<file path="src/rtl/traffic.sv">
// rtl/traffic.sv - two-road traffic-light FSM with per-state minimum dwell
// Define TRAFFIC_DEBUG_EN to expose state_o / dwell_o debug ports.
module traffic #(
  parameter int GREEN_MIN  = 1,
  parameter int YELLOW_LEN = 1,
  localparam int MAX_DWELL = (GREEN_MIN > YELLOW_LEN) ? GREEN_MIN : YELLOW_LEN,
  localparam int DW        = $clog2(MAX_DWELL) + 1
) (
  input  logic       clk,
  input  logic       reset,
  input  logic       x1,
  output logic [1:0] horizontal_light,
  output logic [1:0] vertical_light
`ifdef TRAFFIC_DEBUG_EN
  ,
  output logic [1:0]    state_o,
  output logic [DW-1:0] dwell_o
`endif
);

  typedef enum logic [1:0] {
    H_RED_V_GREEN       = 2'b00,
    H_YELLOW_V_YELLOW   = 2'b01,
    H_GREEN_V_RED       = 2'b10,
    H_YELLOW_V_YELLOW_2 = 2'b11
  } state_t;

  localparam logic [1:0] RED    = 2'b00;
  localparam logic [1:0] YELLOW = 2'b10;
  localparam logic [1:0] GREEN  = 2'b11;

  localparam logic [DW-1:0] GREEN_THR  = DW'(GREEN_MIN - 1);
  localparam logic [DW-1:0] YELLOW_THR = DW'(YELLOW_LEN - 1);

  state_t        current_state;
  state_t        next_state;
  logic [DW-1:0] dwell_cnt;
  logic          dwell_ok;
  logic          advance;

  // State register and dwell counter; counter restarts on every state change
  // and otherwise saturates so a long hold cannot wrap it below threshold.
  always_ff @(posedge clk) begin
    if (reset) begin
      current_state <= H_RED_V_GREEN;
      dwell_cnt     <= '0;
    end else begin
      current_state <= next_state;
      if (advance) begin
        dwell_cnt <= '0;
      end else if (dwell_cnt != {DW{1'b1}}) begin
        dwell_cnt <= dwell_cnt + 1'b1;
      end
    end
  end

  always_comb begin
    dwell_ok   = 1'b0;
    next_state = H_RED_V_GREEN;
    case (current_state)
      H_RED_V_GREEN: begin
        dwell_ok   = (dwell_cnt >= GREEN_THR);
        next_state = H_YELLOW_V_YELLOW;
      end
      H_YELLOW_V_YELLOW: begin
        dwell_ok   = (dwell_cnt >= YELLOW_THR);
        next_state = H_GREEN_V_RED;
      end
      H_GREEN_V_RED: begin
        dwell_ok   = (dwell_cnt >= GREEN_THR);
        next_state = H_YELLOW_V_YELLOW_2;
      end
      H_YELLOW_V_YELLOW_2: begin
        dwell_ok   = (dwell_cnt >= YELLOW_THR);
        next_state = H_RED_V_GREEN;
      end
      default: begin
        dwell_ok   = 1'b1;
        next_state = H_RED_V_GREEN;
      end
    endcase
    advance = !x1 && dwell_ok;
    if (!advance) begin
      next_state = current_state;
    end
  end

  always_comb begin
    horizontal_light = RED;
    vertical_light   = RED;
    case (current_state)
      H_RED_V_GREEN: begin
        horizontal_light = RED;
        vertical_light   = GREEN;
      end
      H_YELLOW_V_YELLOW, H_YELLOW_V_YELLOW_2: begin
        horizontal_light = YELLOW;
        vertical_light   = YELLOW;
      end
      H_GREEN_V_RED: begin
        horizontal_light = GREEN;
        vertical_light   = RED;
      end
      default: begin
        horizontal_light = RED;
        vertical_light   = RED;
      end
    endcase
  end

`ifdef TRAFFIC_DEBUG_EN
  assign state_o = current_state;
  assign dwell_o = dwell_cnt;
`endif

endmodule

</file>
<file path="config.mk">
export PLATFORM = ihp-sg13g2
export DESIGN_NAME = traffic
export DESIGN_NICKNAME = d
export VERILOG_FILES = /design/src/rtl/traffic.sv
export SDC_FILE = /design/constraint.sdc
export NUM_CORES = 1
export LEC_CHECK = 0
export BUFFER_PORTS_ARGS = -buffer_cell sg13g2_buf_2
export CAP_MARGIN = 20
export CORE_AREA = 17 17 80 83
export CTS_BUF_LIST = sg13g2_buf_8
export DETAILED_ROUTE_END_ITERATION = 8
export DIE_AREA = 0 0 97 100
export REMOVE_ABC_BUFFERS = 1
export SETUP_SLACK_MARGIN = 0.5
export SLEW_MARGIN = 20
export SYNTH_ARGS = -nofsm -noshare
export SYNTH_HDL_FRONTEND = slang
export SYNTH_SLANG_ARGS = --single-unit
</file>
<file path="constraint.sdc">
create_clock -name clk -period 0.8 [get_ports clk]
set_input_delay 0.16 -clock clk [delete_from_list [all_inputs] [get_ports clk]]
set_output_delay 0.16 -clock clk [all_outputs]
set_load 0.01 [all_outputs]
</file>
==> flow_summary.toml, run 1 <==
[synth]
netlist.area_leader.share_pct = 48.6
ys_ff_latch = 2
syn_area_um2 = 201
synth.distinct_cells = 9
syn_avg_cell_area_um2 = 15.5
yosys-top-cells-area = "dfrbpq_1 (49%), nor2b_1 (14%), mux2_1 (9.0%)"
synthCells = 13
yosysTopAreaCell = "dfrbpq_1"
ys_warn_count = 1
seq_area_frac_synth_pct = 48.6

[power]
p_per_area_nw_per_um2 = 1380
irDropWorstVdd_mv = 1.57
p_leak_nw = 212

[sta]
fmax_mhz = 1420
drv_fanout = 0
setup_ws_ns = 0.0970
slew_violations = 0
finalCriticalPeriod_ns = 0.703
skew_ns = 0.000863
rsz0062_at_grt = "yes"
slew_headroom_pct = 97.1
hold_viol = 0
finalCritPeriodShare_pct = 87.9
setup_violations = 0
worstMarginPinSlew_ns = 0.0726
tns_ns = 0

[die]
taps = 0
rows = 16
initial_core_util_pct = 5.34
io_pins = 7
fp.dieArea_um2 = 9700
die_height_um = 100
die_x_um = 97
core-area_um2 = 3770

[critical_path]
worst_ep_required_time_ns = 0.64
startpoint_type = "flip-flop"
worstSetupPathType = "reg -> out"
crit_start = "current_state[1]"
critPathArrivalTime_ns = 0.54
path_max_fanout = 3
r2r-start = "current_state[0]"
endpoint_kind = "output port"

[drt]
vias = 100
ant_nets = 0
dr.pass1.iters = 2
drtIter0Drc = 19
wl_per_cell_um = 20.6
drt-total-wl_um = 555
drc = 0
vias_per_cell = 3.70

[finish]
fin_util_pct = 10.4
antenna_cells = 0
reg_top3 = "current_state (2)"
most-common-layout-cells = "buf_2 (5), buf_8 (4), buf_1 (4)"
final_common_cell = "buf_2"
largest_register_ffs = 2
largest-register = "current_state"
nets = 32
drive_gt1_share_pct = 59.3
instances_no_fill = 27
synthToLayoutAreaGrowth_pct = 95.5

[clock_tree]
clock_sinks = 2
clk_path_buf_depth = 2
cts-root-buf = "buf_8"
numCtsBuffers = 3
cts_tree = "done"
clk_pin_slew_ns = 0.02
htree_num_levels = 1
clock_latency_ns = 0.12

[placement]
io_buffer_count = 6
place.gp.congestion = 0.470
dp_slack_ns = 0.186
place_inst = 20

[grt]
first_global_vias = 110
grt_overflow = 0
grt_max_degree = 4
antenna_found_initial = 0
grt_pass1_wl_um = 770
grt_usage_pct = 0.936

[worst_hold_path]
min_from = "reset"
hold_path.class = "in -> reg"

[run_status]
status = "completed"

[run]
drv_cap = 0
-- synthesized netlist by cell type --
cell type and count:
dfrbpq_1 2, inv_1 2, mux2_1 1, nor2_1 1
nor2b_1 3, nor2b_2 1, nor3_1 1, or2_2 1
tiehi 1
-- where the power goes --
group	switching (mW)	internal, mW
combinational	0.0253	0.0378
sequential	0.00253	0.147
clock	0.0558	0.274
-- critical path, stage by stage (launching register included) --
cell	delay [ns]
dfrbpq_2	0.18
or2_2	0.14
inv_2	0.04
buf_8	0.07
-- per-layer routing --
layer | up-vias | global-route usage, % | routed length (um)
Metal1 | 66 | - | -
Metal2 | 34 | 2.08 | 266
Metal4 | 0 | 0 | 0
Metal3 | 0 | 1.71 | 288
Metal5 | - | 0 | 0
-- what timing repair did --
action / in CTS / in global routing
setup buffers: 4 / 0
resized for setup: 5 / 1
endpoints found under the setup margin: 6 / 6
hold buffers: 0 / 0
pin swaps: 1 / 0
-- kinds of logic after synthesis --
logic type / after synthesis / share of synthesized area (%)
other: 1 / 3.60
muxes: 1 / 9.01
buffers and inverters: 2 / 5.41
DFF: 2 / 48.6
and+or+nand+nor: 7 / 33.3
-- layout make-up --
class	count	area [um^2]
sequential	2	102
timing repair buffer	10	98.0
inverter	2	12.7
tie	2	14.5
fill	296	3380
clock buffer	3	70.8
multi-input combinational	8	96.2
-- worst paths after layout --
check / to / slack, ns / cells past startpoint
setup reg to reg: current_state[1] / 0.15 / 3
hold reg to reg: current_state[0] / 0.40 / 3
setup / recovery: vertical_light[0] / 0.1 / 3
hold / removal: current_state[0] / 0.19 / 2
-- through the flow --
step                      instance area, um^2  hold WS (ns)  total power, mW
after floorplan                           209         0.219            0.171
after global placement                    263         0.296            0.189
after detailed placement                  263         0.305            0.191
after CTS                                 386         0.185            0.546
after global routing                      394         0.197            0.559
final                                     394         0.188            0.542
(Power assumes the default switching activity.)
==> inputs of run 2 (changes only) <==
==> constraint.sdc (replaced) <==
create_clock -name clk -period 0.8 [get_ports clk]
set_input_delay 0.08 -clock clk [delete_from_list [all_inputs] [get_ports clk]]
set_output_delay 0.08 -clock clk [all_outputs]
set_load 0.01 [all_outputs]
==> run 2 against run 1 <==
- via count rose by 3.0%
- sequential share of layout area fell by 0.24 points
- critical endpoint is now vertical_light[1]
- clock skew fell by 0.00063 ns
- combinational power rose by 2%
- first-iteration DRC count fell by 26%
- worst setup slack improved by 0.073 ns
- non-clock buffer count did not move
- clock-buffer cell count did not move
- total power rose by 1.2%
==> flow_summary.toml, run 2 (synthesis gave the netlist of run 1 again) <==
[power]
pwr-share-clk_pct = 60.9
p_sw_uw = 88.8
p_int_uw = 459
swShare_pct = 16.2
pwr-share-seq_pct = 27.3
p_leak_nw = 212
irDropWorstVdd_mv = 1.64
combPwrFrac_pct = 11.7
p_per_area_nw_per_um2 = 1380

[finish]
largest-register = "current_state"
most-common-layout-cells = "buf_2 (7), buf_8 (4)"
drive_gt1_share_pct = 66.7
fin_util_pct = 10.5
nets = 32
multi_input_area_um2 = 96.2
antenna_cells = 0
nFillCells = 294
instances_no_fill = 27
largest_register_ffs = 2
reg_top3 = "current_state (2)"
synthToLayoutAreaGrowth_pct = 97.3
final-seq-area_um2 = 102
final_common_cell = "buf_2"

[drt]
wl_per_cell_um = 22.7
drt-metal2-wl_um = 323
drc = 0
highest_layer = "Metal3"
dr.pass1.iters = 2
vias = 103
dr_wl_metal4_um = 0
vias_per_cell = 3.81
drtIter0Drc = 14
dr_wl_metal3_um = 289
drt-total-wl_um = 613
ant_nets = 0

[sta]
hold_viol = 0
fmax_mhz = 1590
rsz0062_at_grt = "yes"
tns_ns = 0
drv_fanout = 0
slew_violations = 0
finalCriticalPeriod_ns = 0.630
setup_violations = 0
slew_headroom_pct = 97.2
finalCritPeriodShare_pct = 78.7
worstMarginPinSlew_ns = 0.0706
skew_ns = 0.000233

[critical_path]
rrSetupSlack_ns = 0.22
critPathArrivalTime_ns = 0.55
cp_slowest_cell = "dfrbpq_2"
startpoint_type = "flip-flop"
cpPeakStageDelay_ns = 0.19
path_max_fanout = 4
cp_common_cell = "buf_2"
path_buf_inv = 3
worst_ep_required_time_ns = 0.72
reg2reg_to = "current_state[1]"
rr_worst_depth = 2
worstSetupPathType = "reg -> out"
cp_top_family = "buffers and inverters"
endpoint_kind = "output port"
path_cells = "buf_2, nor2b_2, inv_1, buf_2"
r2r-start = "current_state[0]"

[worst_hold_path]
hold_path.class = "in -> reg"
hold_depth = 2
whs_endpoint = "current_state[0]"
min_from = "reset"

[clock_tree]
clk_pin_slew_ns = 0.02
numCtsBuffers = 3
htree_num_levels = 1
cts_tree = "done"
clock_sinks = 2
clk_path_buf_depth = 2
cts-root-buf = "buf_8"
clock_latency_ns = 0.12

[grt]
first_global_vias = 114
grt_pass1_wl_um = 878
antenna_found_initial = 0
grt_max_degree = 5
grt_overflow = 0
grt_usage_pct = 1.04

[placement]
place_inst = 20
io_buffer_count = 6
place.gp.congestion = 0.470

[die]
rows = 16
die_x_um = 97
die_height_um = 100
fp.dieArea_um2 = 9700
taps = 0
initial_core_util_pct = 5.34
core-area_um2 = 3770
io_pins = 7

[run_status]
status = "completed"

[run]
drv_cap = 0
run 2: cell count changes in the layout (fill, tap and decap cells not counted):
| cell | change |
|---|---|
| buf_2 | +2 |
| buf_1 | -2 |
run 2: timing repair:
item	4_1_cts	5_1_grt
pin swaps	1	0
endpoints found under the setup margin	6	6
resized for setup	7	1
setup buffers	3	1
hold buffers	0	0
run 2: through the flow:
step | total power, mW | instance area (um^2) | hold WS, ns | worst slack (ns)
floorplan | 0.171 | 209 | 0.139 | 0.229
global placement | 0.189 | 263 | 0.216 | 0.213
detailed placement | 0.191 | 263 | 0.225 | 0.205
CTS | 0.546 | 388 | 0.107 | 0.173
global route | 0.568 | 397 | 0.119 | 0.127
finish | 0.548 | 397 | 0.110 | 0.170
run 2: layer usage:
layer	vias up	GRT usage, %
Metal2	37	2.56
Metal5	-	0
Metal3	0	1.71
Metal1	66	-
Metal4	0	0
run 2: layout make-up:
| class | count | share of cell area, % |
|---|---|---|
| Clock buffer | 3 | 17.8 |
| Timing Repair Buffer | 10 | 25.6 |
| Tie cell | 2 | 3.65 |
| Sequential cell | 2 | 25.6 |
| Multi-Input combinational cell | 8 | 24.2 |
| Inverter | 2 | 3.20 |
run 2: worst max-delay path by stage:
stage | start | endpoint | slack (ns) | cells past startpoint
2_1_floorplan | current_state[0] | current_state[1] | 0.23 | 2
3_3_place_gp | current_state[0] | current_state[1] | 0.21 | 2
3_5_place_dp | current_state[0] | current_state[1] | 0.20 | 2
4_1_cts | current_state[0] | vertical_light[1] | 0.17 | 4
5_1_grt | current_state[0] | vertical_light[1] | 0.13 | 4
6_report | current_state[0] | vertical_light[1] | 0.17 | 4
run 2: worst register-to-register path, delay by kind of cell (launching register included):
kind | cells | stage delay [ns]
AND/OR/NAND/NOR | 1 | 0.12
flip-flops | 1 | 0.19
multiplexers | 1 | 0.16
run 2: power groups by stage:
stage,Clock [mW],Sequential (mW),Combinational [mW]
after global routing,0.348,0.151,0.0691
after CTS,0.336,0.150,0.0607
after floorplan,0,0.148,0.0237
after detailed placement,0,0.149,0.0425
final,0.334,0.150,0.0643
after global placement,0,0.149,0.0406
